## src/rtl/l2_spike_count_classifier.sv

```systemverilog
// Layer-2 output classifier: counts spikes per neuron over a programmable window of
// timesteps, then serially picks the neuron with the most spikes (lowest index on ties).
module l2_spike_count_classifier #(
    parameter int unsigned N_OUT  = 10,
    parameter int unsigned CNT_W  = 8,
    parameter int unsigned STEP_W = 8,
    parameter int unsigned IDX_W  = 4
) (
    input  logic              clk,
    input  logic              reset,
    input  logic              start,
    input  logic [STEP_W-1:0] num_steps,
    input  logic              pulse,
    input  logic [N_OUT-1:0]  spk_in,
    output logic              busy,
    output logic              done,
    output logic [IDX_W-1:0]  class_id,
    output logic [CNT_W-1:0]  max_count
);

    typedef enum logic [1:0] {StIdle, StAccum, StScan, StDone} state_e;

    state_e            state_q;
    logic [CNT_W-1:0]  cnt_q [N_OUT];
    logic [STEP_W-1:0] steps_q;
    logic [STEP_W-1:0] step_cnt_q;
    logic [IDX_W-1:0]  idx_q;
    logic [IDX_W-1:0]  best_idx_q;
    logic [CNT_W-1:0]  best_cnt_q;
    logic              busy_q;
    logic              done_q;
    logic [IDX_W-1:0]  class_id_q;
    logic [CNT_W-1:0]  max_count_q;

    always_ff @(posedge clk or negedge reset) begin
        if (!reset) begin
            state_q     <= StIdle;
            for (int i = 0; i < int'(N_OUT); i++) begin
                cnt_q[i] <= '0;
            end
            steps_q     <= '0;
            step_cnt_q  <= '0;
            idx_q       <= '0;
            best_idx_q  <= '0;
            best_cnt_q  <= '0;
            busy_q      <= 1'b0;
            done_q      <= 1'b0;
            class_id_q  <= '0;
            max_count_q <= '0;
        end else begin
            done_q <= 1'b0;
            unique case (state_q)
                StIdle: begin
                    if (start) begin
                        steps_q    <= num_steps;
                        step_cnt_q <= '0;
                        idx_q      <= '0;
                        for (int i = 0; i < int'(N_OUT); i++) begin
                            cnt_q[i] <= '0;
                        end
                        busy_q  <= 1'b1;
                        // A zero-length window skips accumulation and scans all-zero counts.
                        state_q <= (num_steps == '0) ? StScan : StAccum;
                    end
                end
                StAccum: begin
                    if (pulse) begin
                        for (int i = 0; i < int'(N_OUT); i++) begin
                            if (spk_in[i] && (cnt_q[i] != {CNT_W{1'b1}})) begin
                                cnt_q[i] <= cnt_q[i] + CNT_W'(1);
                            end
                        end
                        step_cnt_q <= step_cnt_q + STEP_W'(1);
                        if (step_cnt_q == steps_q - STEP_W'(1)) begin
                            state_q <= StScan;
                        end
                    end
                end
                StScan: begin
                    // Strict compare keeps the lowest index on ties.
                    if ((idx_q == '0) || (cnt_q[idx_q] > best_cnt_q)) begin
                        best_cnt_q <= cnt_q[idx_q];
                        best_idx_q <= idx_q;
                    end
                    if (idx_q == IDX_W'(N_OUT - 1)) begin
                        idx_q   <= '0;
                        busy_q  <= 1'b0;
                        state_q <= StDone;
                    end else begin
                        idx_q <= idx_q + IDX_W'(1);
                    end
                end
                StDone: begin
                    done_q      <= 1'b1;
                    class_id_q  <= best_idx_q;
                    max_count_q <= best_cnt_q;
                    state_q     <= StIdle;
                end
                default: state_q <= StIdle;
            endcase
        end
    end

    assign busy      = busy_q;
    assign done      = done_q;
    assign class_id  = class_id_q;
    assign max_count = max_count_q;

endmodule

```

## config.mk

```make
export PLATFORM = ihp-sg13g2
export DESIGN_NAME = l2_spike_count_classifier
export DESIGN_NICKNAME = d
export VERILOG_FILES = /design/src/rtl/l2_spike_count_classifier.sv
export SDC_FILE = /design/constraint.sdc
export NUM_CORES = 1
export LEC_CHECK = 0
export BUFFER_PORTS_ARGS = -buffer_cell sg13g2_buf_2
export CORE_MARGIN = 25
export CORE_UTILIZATION = 42
export CTS_BUF_LIST = sg13g2_buf_8
export CTS_CLUSTER_DIAMETER = 60
export DETAILED_ROUTE_END_ITERATION = 6
export PLACE_DENSITY_LB_ADDON = 0.15
export SYNTH_ARGS = -nofsm -noshare
export SYNTH_HDL_FRONTEND = slang
export SYNTH_SLANG_ARGS = --single-unit
```

## constraint.sdc

```tcl
create_clock -name clk -period 2 [get_ports clk]
set_clock_uncertainty 0.05 [all_clocks]
set_input_delay 0.4 -clock clk [delete_from_list [all_inputs] [get_ports clk]]
set_output_delay 0.4 -clock clk [all_outputs]
set_load 0.01 [all_outputs]
```

After elaboration in Yosys (flattened, before gate mapping)

Index checks and enable logic that the tools add are counted.

Add/sub/neg operators: 13
$lt $le $gt $ge: 2
Equal/unequal tests: 29
Multiplexer cells: 32
Bitwise gates (word level): 1
Reduce and logical (&&, ||, !) cells: 32

Operator list:

| cell                                              | count |
|---|---|
| two-way mux 80 bit                                | 2 |
| one-hot mux 80 bit (2 select lines)               | 1 |
| two-way mux 8 bit                                 | 14 |
| adder 8 x 1 -> 8 bit (second input constant)      | 11 |
| != test 8 bit (second input constant)             | 10 |
| AND reduction 4 bit                               | 11 |
| binary-select mux 8 bit (select 4 bit)            | 1 |
| != test 2 bit (second input constant)             | 14 |
| one-hot mux 8 bit (2 select lines)                | 1 |
| logical AND 1 bit                                 | 10 |
| two-way mux 2 bit                                 | 5 |
| equality test 8 bit                               | 1 |
| > comparator 8 bit                                | 1 |
| zero test 8 bit                                   | 1 |
| two-way mux 4 bit                                 | 2 |
| one-hot mux 2 bit (4 select lines)                | 1 |
| one-hot mux 4 bit (2 select lines)                | 1 |
| subtractor 8 x 1 -> 8 bit (second input constant) | 1 |
| AND reduction 2 bit                               | 3 |
| AND reduction 3 bit                               | 2 |
| >= comparator 5 bit (second input constant)       | 1 |
| inverter 4 -> 5 bit                               | 1 |
| adder 4 x 1 -> 4 bit (second input constant)      | 1 |
| equality test 2 bit (second input constant)       | 2 |
| other kinds (8)                                   | 11 |

Register bits after elaboration: 128
Bits of input ports: 22
Output and inout port bits: 14
Word-level logic and storage cells: 129

Depth between registers and ports, before layout

Gate-level depths: netlist of the first run.

Depth in word-level cells: 7
Mapped depth: 13
Mapped depth without buffers: 9

Worst setup path before layout of the first run

No wires, ideal clock.

Path kind: register -> register
Start: reg idx_q[2]
End: reg best_cnt_q[1]
Library setup time: 118 ps
Arrival: 1644 ps
Required time: 1832 ps
Setup slack: 188 ps
Cell stages (with the launch flop): 14
Buffers on the path: 4
Clock period less this slack: 1812 ps
Cells stage by stage: dfrbpq_1 -> buf_8 -> buf_8 -> mux4_1 -> mux2_1 -> a21o_1 -> buf_2 -> xnor2_1 -> nor3_1 -> nand4_1 -> or3_1 -> buf_1 -> nand4_1 -> and3_1

Cells in the longest elaborated chain, start to end: 7
Elaborated cells between the ends (all ways): 8
Those cells by class: order compare: 1; mux: 3; bitwise: 1; reduce/logical: 3

Ends and longest elaborated chain:

| what                                                 | RTL line | RTL |
|---|---|---|
| start, declared                                      | 27       | `logic [IDX_W-1:0] idx_q;` |
| start signal, assigned                               | 90       | `idx_q <= idx_q + IDX_W'(1);` |
| inverter 4 -> 5 bit (implied by the code)            | 81, 82   |  |
| binary-select mux 8 bit (select 4 bit)               | 81, 82   |  |
| two-way mux 8 bit (implied by the code) (2 in a row) | 81, 82   |  |
| > comparator 8 bit                                   | 81       | `if ((idx_q == '0) \|\| (cnt_q[idx_q] > best_cnt_q)) begin` |
| logical OR 1 bit                                     | 81       |  |
| AND reduction 2 bit (no source line)                 | n/a      |  |
| end signal, assigned                                 | 82       | `best_cnt_q <= cnt_q[idx_q];` |
| end, declared                                        | 29       | `logic [CNT_W-1:0] best_cnt_q;` |

Parallel ways exist; a longest one is shown, timed or not. The select of a mux whose other input is x is not followed.
A chain may end at the register's enable or synchronous reset.

Worst setup path in the final report of the first run

Start: reg idx_q[0]
End: reg best_cnt_q[6]

The elaborated chain is that of the path after synthesis.

==> results of run 1 <==
## per-stage QoR
step	power (µW)	TNS (ps)	hold WS [ps]	worst slack, ps
after global routing	11100	-524.3	206.2	-58.61
final	10510	0	229.4	48.54
after floorplan	7076	0	229.8	188.3
after CTS	10480	0	216.6	2.126
after detailed placement	7821	-26.20	226.0	-6.903
after global placement	7802	0	220.6	23.64
## cell usage after synthesis (all sizes together)
cell,n
a21o,14
a21oi,43
a221oi,5
a22oi,27
and2,30
and3,12
and4,8
buf,86
dfrbpq,128
inv,57
mux2,51
mux4,9
nand2,100
nand2b,8
nand3,63
nand3b,1
nand4,29
nor2,59
nor2b,7
nor3,17
nor4,10
o21ai,137
or2,4
or3,7
or4,8
xnor2,5
xor2,5
## layout by cell type, fill, tap and decap left out, types with 5 or more instances in the layout
cell type,Yosys,routed
mux2_1,51,50
and3_1,12,12
a22oi_1,27,27
buf_2,18,49
xor2_1,5,5
a221oi_1,5,5
nand2_1,100,99
dfrbpq_1,128,125
nand3_1,63,63
or3_1,7,6
o21ai_1,137,137
a21o_1,14,13
nor3_1,16,16
and2_1,30,30
nor4_1,8,7
a21oi_1,43,43
mux4_1,9,9
nand4_1,29,29
and4_1,8,8
nand2b_1,8,8
xnor2_1,5,5
buf_1,57,107
nor2_1,58,56
inv_1,57,57
buf_8,5,54
nor2b_1,7,7
or4_1,8,8
## repair_timing
item / CTS / global route
gates resized for setup: 2 / 15
setup buffers: 1 / 10
setup endpoints to repair: 11 / 12
pin swaps: 1 / 9
## worst paths after layout
kind                       cells past startpoint  slack [ps]       endpoint    startpoint
min reg2reg                                    2         230   max_count[4]  max_count[4]
max reg2reg                                   12          50  best_cnt_q[6]      idx_q[0]
max                                           12          50  best_cnt_q[6]      idx_q[0]
max in group asynchronous                      3        1040  step_cnt_q[4]         reset
min in group asynchronous                      2         440      cnt_q[65]         reset
min                                            2         230   max_count[4]  max_count[4]
## layout make-up
cell class	instances	share of cell area [%]
clock buffers	49	7.225
inverters	57	1.940
repair buffers	163	8.553
flip-flops and latches	128	39.24
multi-input cells	659	43.05
## critical path: stages (launching register included)
cell and delay, ps:
dfrbpq_2 190, buf_8 90, mux4_1 230, mux2_2 170, a221oi_1 180, buf_1 140
nor2_2 40, nor4_2 160, nor4_2 90, o21ai_1 120, buf_1 180, nand3_1 100
and3_1 90
## power by group
| part | total (µW) | switching, µW | internal, µW |
|---|---|---|---|
| Sequential | 5020 | 526 | 4490 |
| Clock | 2640 | 849 | 1790 |
| Combinational | 2860 | 1610 | 1250 |
| Total | 10500 | 2990 | 7520 |
## layer usage
layer	vias to the layer above	part of all wire, %
Metal5	-	0.047
Metal4	4	1.7
Metal3	111	46
Metal2	3072	52
Metal1	3621	-
## cells by family after synthesis
kind of cell | synth area share [%]
compound gates | 15.27
flops | 44.00
mux | 8.899
xor+xnor | 1.019
buf+inv | 7.881
simple gates | 22.93
## state kept, by name, summed over array words and instances (netlist names)
register	cells
cnt_q	80
best_idx_q	4
step_cnt_q	8
class_id	4
idx_q	4
done	1
best_cnt_q	8
max_count	8
steps_q	8
busy	1
state_q	2
==> flow_summary.toml, run 1 <==
[timing]
drv_fanout = 1
rsz0062_at_grt = "yes"
finalHoldViolCount = 0
max_slew_margin_pct = 87.43
fmax_ghz = 0.5124
tightestPinTransition_ps = 315.3
setup_viol = 0
slew_violations = 0
fin_crit_sh_pct = 97.57
min_period_ps = 1951

[die]
core_um2 = 33270
io_pins = 36
die_area_um2 = 54850
die_h_um = 234.2
die_x_um = 234.2
taps = 0
rows = 48
initial_core_util_pct = 42.84

[cells_and_area]
num_antenna_cells = 0
fin_cells = 1056
fillers = 1969
final_util_pct = 48.08
area_growth_pct = 12.23
multi_input_area_um2 = 6886
drive_above_1_share_pct = 11.27
fin_area_um2 = 16000
regArea_um2 = 6276
fin_nets = 1080

[clock_tree]
cts.path.max_buffers = 3
insertion_delay_ps = 310
clk_pin_slew_worst_paths_ps = 20
cts_buffers = 49
cts_hold_buffers = 0
cts-root-buf = "buf_8"
cts.sinks = 128
htree_levels = 5
cts_tree = "built"

[yosys]
ys_ff_latch = 128
mappedNetlistArea_um2 = 14250
syn_nets = 952
synth_cell_types = 34
yosysWarnings = 1
yosysTopAreaCell = "dfrbpq_1"
synth_top_area_share_pct = 44.00
synthCells = 930
synth_area_per_cell_um2 = 15.32
yosysSeqAreaShare_pct = 44.00
synth_area_leaders = "dfrbpq_1, o21ai_1, mux2_1, nand2_1, nand3_1"

[global_routing]
use_metal2_pct = 16.67
antenna_found_initial = 0
grt_pass1_wl_um = 44220
grt_max_degree = 17
metal3_usage_pct = 11.26
grt-ovfl-total = 0
grt.busiest_layer = "Metal2"
grt.total_usage_pct = 6.845
grt_pass1_vias = 6781
grt_use_metal4_pct = 0

[routing]
metal4_length_um = 461
drt_iter0_drc = 372
ant_nets = 0
vias = 6808
drc = 0
routed_via_density = 6.447
wl_metal3_um = 12760
wl_per_cell_um = 26.35
wirelength_um = 27830
wl_metal2_um = 14590
first_pass_iters = 4

[worst_setup_path]
endpoint_kind = "flip-flop"
critPathMaxFanout = 8
startpoint_type = "flip-flop"
worstSetupPathType = "flip-flop to flip-flop"
cp.required_ps = 2140
worstPathArrival_ps = 2090

[job]
maxCapViolCount = 0

[pwr]
p_leak_uw = 1.164
ir_worst_vdd_mv = 8.015
powerDensity_nw_per_um2 = 657.2

[status]
violations = "max-fanout violations"
status = "finished, violations left"

[placed_design]
port_buffers = 35
dp_hpwl_um = 21320
place_inst = 996
post_dp_cell_area_um2 = 14690
gp_congestion = 0.4826

[hold_path]
min_path_type = "flip-flop to flip-flop"
Power figures use the tool's default switching activity.
==> run 2: changes to the inputs <==
--- a/config.mk
+++ b/config.mk
@@ -5,9 +5,10 @@
 export SDC_FILE = /design/constraint.sdc
 export NUM_CORES = 1
 export LEC_CHECK = 0
+export ABC_AREA = 1
 export BUFFER_PORTS_ARGS = -buffer_cell sg13g2_buf_2
 export CORE_MARGIN = 25
-export CORE_UTILIZATION = 42
+export CORE_UTILIZATION = 50
 export CTS_BUF_LIST = sg13g2_buf_8
 export CTS_CLUSTER_DIAMETER = 60
 export DETAILED_ROUTE_END_ITERATION = 6
==> flow_summary.toml, run 2 <==
[status]
status = "finished, violations left"
violations = "max-fanout violations"

[yosys]
synth_common_cells = "inv_1, dfrbpq_1, nand2_1, nor2_1, a21oi_1"
synth_top_area_share_pct = 47.21
yosys.cell_count.top_type = "inv_1"
ys_ff_latch = 128
synth_area_per_cell_um2 = 13.84
yosysWarnings = 1
yosysTopAreaCell = "dfrbpq_1"
mappedNetlistArea_um2 = 13280
yosysSeqAreaShare_pct = 47.21
synth_area_leaders = "dfrbpq_1, a21oi_1, inv_1, nand2_1, nor2_1"
yosys_most_used_dff = "dfrbpq_1"
synthCells = 960
syn_nets = 982
synth_cell_types = 29

[cells_and_area]
largest_reg_flops = 80
fin_area_um2 = 15000
fillers = 1441
drive_above_1_share_pct = 16.25
final_common_cell = "inv_1"
fin_cells = 1089
regMostFlops = "cnt_q"
regArea_um2 = 6274
fin_nets = 1113
final_cell_mix = "inv_1, dfrbpq_1, nand2_1, nor2_1, a21oi_1"
multi_input_area_um2 = 5661
num_antenna_cells = 0
area_growth_pct = 12.94

[routing]
wl_per_cell_um = 23.19
drc = 0
vias = 6379
routed_via_density = 5.858
first_pass_iters = 4
wirelength_um = 25250
ant_nets = 0
drt_iter0_drc = 317

[hold_path]
min_path_type = "flip-flop to flip-flop"
hp-start = "best_idx_q[1]"
holdPathEnd = "best_idx_q[1]"
min_path_cells = 2

[worst_setup_path]
critPathMaxFanout = 6
crit_slowest_cell = "dfrbpq_2"
crit_path_max_incr_delay_ps = 230
cp.required_ps = 2130
path_buf_inv = 3
path_common_cell = "nand2_2"
worstSetupPathType = "flip-flop to flip-flop"
reg2reg_slack_ps = 140
worstPathArrival_ps = 1990
r2r_end = "best_idx_q[3]"
cp_top_family = "simple AND/OR/NAND/NOR gates"
worst_r2r_path_depth = 17
crit_cells = 17
endpoint_kind = "flip-flop"
path_cells = "buf_4 > nand2_2 > buf_1 > nor3_2 > nor2_1 > nor2b_2 > nand3_1 > nand2_1 > nor2_2 > and2_1 > nand3_1 > nand2_2 > nand2_2 > nand2_2 > buf_1 > nand2_1 > nand2_1"
rr_startpoint = "idx_q[0]"
startpoint_type = "flip-flop"

[placed_design]
port_buffers = 35
post_dp_cell_area_um2 = 13750
place_inst = 1035
dp_hpwl_um = 19890
gp_congestion = 0.5119

[clock_tree]
cts.path.max_buffers = 3
cts_tree = "built"
htree_levels = 5
cts.sinks = 128
cts-root-buf = "buf_8"
cts_buffers = 49
clk_pin_slew_worst_paths_ps = 20
insertion_delay_ps = 300
cts_hold_buffers = 0

[timing]
setup_viol = 0
max_slew_margin_pct = 86.09
hold_slack_ps = 233.6
finalHoldViolCount = 0
slew_violations = 0
fin_crit_sh_pct = 92.91
finalSetupTns_ps = 0
tightestPinTransition_ps = 348.9
fmax_ghz = 0.5381
drv_fanout = 1
min_period_ps = 1858

[global_routing]
grt_max_degree = 17
grt_pass1_wl_um = 40670
grt.total_usage_pct = 7.698
grt_pass1_vias = 6539
antenna_found_initial = 0
grt-ovfl-total = 0

[pwr]
switchingPower_uw = 2978
powerDensity_nw_per_um2 = 676.8
ir_worst_vdd_mv = 14.02
p_int_uw = 7174
comb_power_share_pct = 28.1
p_leak_uw = 0.7446
p_seq_share_pct = 46.0
power_frac_clock_pct = 25.9
switching_share_pct = 29.33
total_power_uw = 10150

[die]
initial_core_util_pct = 51.57
rows = 42
die_area_um2 = 45360
io_pins = 36
die_h_um = 213.0
core_um2 = 25760
taps = 0
die_x_um = 213.0

[job]
maxCapViolCount = 0
run 2: worst max-delay path by stage:
stage / start / slack (ps) / endpoint
finish: idx_q[0] / 140 / best_idx_q[3]
global route: idx_q[0] / -8 / best_idx_q[3]
CTS: idx_q[0] / 30 / best_idx_q[3]
detailed placement: idx_q[1] / 10 / best_cnt_q[7]
global placement: idx_q[1] / 30 / best_cnt_q[7]
floorplan: idx_q[1] / 400 / best_cnt_q[0]
run 2: cell families after synthesis:
| family | count (synthesis) | share of synthesized area (%) |
|---|---|---|
| compound gates | 204 | 14.31 |
| buf+inv | 202 | 10.38 |
| simple gates | 403 | 25.26 |
| mux | 12 | 1.639 |
| flops | 128 | 47.21 |
| xor+xnor | 11 | 1.202 |
run 2: power by group through the flow:
stage	Combinational [µW]	Clock (µW)	Sequential, µW
floorplan	2110	0	4590
global placement	2780	0	4690
detailed placement	2800	0	4700
CTS	2810	2660	4670
global route	3210	2780	4730
finish	2850	2630	4670
run 2: cell type report:
cell class,instances,share of cell area [%]
Clock buffer,49,7.704
Sequential cell,128,41.82
Timing Repair Buffer,105,6.084
Multi-Input combinational cell,630,37.74
Inverter,177,6.652
run 2: metrics by stage:
step	util, %	setup slack [ps]
2_1_floorplan	-	404.7
3_3_place_gp	53.38	30.43
3_5_place_dp	53.38	9.907
4_1_cts	57.88	25.65
5_1_grt	58.24	-8.342
6_report	58.24	141.7
run 2: timing repair:
| item | CTS | global route |
|---|---|---|
| setup endpoints to repair | 2 | 12 |
| pin swaps | 0 | 3 |
| resized for setup | 1 | 12 |
| setup buffers | 0 | 5 |
run 2: worst reg2reg max path, stage by stage, from the launching register on:
cell	delay [ps]
dfrbpq_2	230
buf_4	140
nand2_2	110
buf_1	150
nor3_2	140
nor2_1	60
nor2b_2	90
nand3_1	50
nand2_1	70
nor2_2	70
and2_1	90
nand3_1	100
nand2_2	60
nand2_2	70
nand2_2	40
buf_1	120
nand2_1	70
nand2_1	40
run 2: metal layers:
layer   wire length (µm)  vias up  GRT usage [%]
Metal5                 0        -              0
Metal4               900        0         0.2133
Metal3             11240       98          12.41
Metal2             13110     2844          18.86
Metal1                 -     3437              -
==> run 3: changes to the inputs <==
--- a/config.mk
+++ b/config.mk
@@ -13,6 +13,7 @@
 export CTS_CLUSTER_DIAMETER = 60
 export DETAILED_ROUTE_END_ITERATION = 6
 export PLACE_DENSITY_LB_ADDON = 0.15
+export SETUP_SLACK_MARGIN = 0.5
 export SYNTH_ARGS = -nofsm -noshare
 export SYNTH_HDL_FRONTEND = slang
 export SYNTH_SLANG_ARGS = --single-unit
==> flow_summary.toml, run 3 (synthesized netlist as in run 2, its figures left out) <==
[pwr]
ir_worst_vdd_mv = 26.80
p_leak_uw = 0.6881
total_power_uw = 10760
powerDensity_nw_per_um2 = 655.6

[die]
initial_core_util_pct = 51.57
die_x_um = 213.0
taps = 0
die_area_um2 = 45360
rows = 42
core_um2 = 25760
io_pins = 36
die_h_um = 213.0

[cells_and_area]
regMostFlops = "cnt_q"
final_common_cell = "inv_1"
largest_reg_flops = 80
final_cell_mix = "inv_1, buf_1, dfrbpq_1, nor2_2, nand2_1"
fin_cells = 1162
area_growth_pct = 23.51
drive_above_1_share_pct = 34.34
fin_nets = 1185
num_antenna_cells = 0

[global_routing]
grt-ovfl-total = 0
antenna_found_initial = 0
grt_pass1_wl_um = 42390
grt_pass1_vias = 6771
grt.total_usage_pct = 8.025
grt_max_degree = 17

[worst_setup_path]
crit_path_max_incr_delay_ps = 240
worst_r2r_path_depth = 20
worstPathArrival_ps = 1930
r2r_end = "best_cnt_q[7]"
endpoint_kind = "flip-flop"
rr_startpoint = "idx_q[1]"
reg2reg_slack_ps = 200
path_common_cell = "nand2_2"
startpoint_type = "flip-flop"
worstSetupPathType = "flip-flop to flip-flop"
cp.required_ps = 2130
path_cells = "nor2_2 > buf_8 > buf_2 > a22oi_1 > nand2_1 > nand2_2 > nand2_2 > nand2_2 > nand2_2 > nor2_2 > nand2_2 > nand2_2 > nand2_2 > nand2_2 > nand2_2 > nand2_2 > nand2_2 > buf_8 > nand2_1 > nand2_1"
critPathMaxFanout = 6
crit_slowest_cell = "dfrbpq_2"

[routing]
vias = 6877
drc = 0
ant_nets = 0
drt_iter0_drc = 386
routed_via_density = 5.918
wl_per_cell_um = 23.59
first_pass_iters = 5
wl_metal2_um = 14200
metal4_length_um = 1247
wirelength_um = 27410
wl_metal3_um = 11940

[timing]
max_slew_margin_pct = 89.20
slew_violations = 0
finalHoldViolCount = 0
fin_crit_sh_pct = 90.14
fmax_ghz = 0.5547
finalSetupTns_ps = 0
min_period_ps = 1803
drv_fanout = 1
setup_viol = 0
rsz0062_at_grt = "yes"
hold_slack_ps = 227.3
tightestPinTransition_ps = 270.9

[placed_design]
port_buffers = 35
dp_hpwl_um = 19860
place_inst = 1028
gp_congestion = 0.5132

[clock_tree]
cts.path.max_buffers = 3
cts_buffers = 49
cts-root-buf = "buf_8"
cts_hold_buffers = 0
clk_pin_slew_worst_paths_ps = 20
htree_levels = 5
insertion_delay_ps = 310
cts.sinks = 128
cts_tree = "built"

[job]
maxCapViolCount = 0

[hold_path]
holdPathEnd = "steps_q[3]"
hp-start = "num_steps[3]"
min_path_cells = 3
min_path_type = "primary input to flip-flop"

[status]
status = "finished, violations left"
violations = "max-fanout violations"
run 3: cell types whose count changed in the layout (fill, tap and decap cells not counted), moves of 36 or more:
cell and change:
buf_1 +57, inv_1 -36, nor2_1 -80, nor2_2 +80
run 3: worst max path at each step:
| stage | from | endpoint | slack [ps] | cells past startpoint |
|---|---|---|---|---|
| global route | idx_q[1] | best_cnt_q[7] | 70 | 19 |
| CTS | idx_q[0] | best_idx_q[3] | 310 | 19 |
| floorplan | idx_q[1] | best_cnt_q[0] | 440 | 18 |
| finish | idx_q[1] | best_cnt_q[7] | 200 | 20 |
| global placement | idx_q[0] | best_idx_q[1] | 30 | 17 |
| detailed placement | idx_q[0] | best_cnt_q[0] | 40 | 17 |
run 3: metrics by stage:
step / cell area, µm² / setup WS, ps / util (%)
3_3_place_gp: 13670 / 33.83 / 53.06
2_1_floorplan: 13290 / 443.2 / -
4_1_cts: 15690 / 311.1 / 60.90
5_1_grt: 16410 / 69.46 / 63.69
3_5_place_dp: 13670 / 35.39 / 53.06
6_report: 16410 / 197.2 / 63.69
run 3: per-layer routing:
metal	part of all wire [%]	track usage [%]	vias up
Metal2	52	19.77	3101
Metal4	4.5	0.1842	2
Metal1	-	-	3598
Metal5	0.069	0	-
Metal3	44	12.89	176
run 3: cell type report:
| class | count | area, µm² |
|---|---|---|
| repair buffers | 177 | 1573 |
| inverters | 177 | 1101 |
| clock inverters | 1 | 5.443 |
| multi-input cells | 630 | 6256 |
| fillers | 1349 | 9351 |
| flip-flops and latches | 128 | 6314 |
| clock buffers | 49 | 1156 |
run 3: power breakdown:
| part | switching [µW] | internal (µW) | total (µW) |
|---|---|---|---|
| Combinational | 2090 | 1310 | 3400 |
| Clock | 834 | 1790 | 2620 |
| Sequential | 343 | 4390 | 4730 |
| Total | 3270 | 7480 | 10800 |
run 3: timing repair:
item                                    CTS  global route
setup buffers                            51            33
hold endpoints to repair                  0             0
resized for setup                       115           145
endpoints found under the setup margin   89           101
pin swaps                                29            60
run 3: worst max-delay path: cells and delay by family, from the launching register on:
family                 cells  cell delay [ps]
buffers and inverters      3              280
AOI/OAI and AO/OA          1              170
and+or+nand+nor           16              950
DFF                        1              240
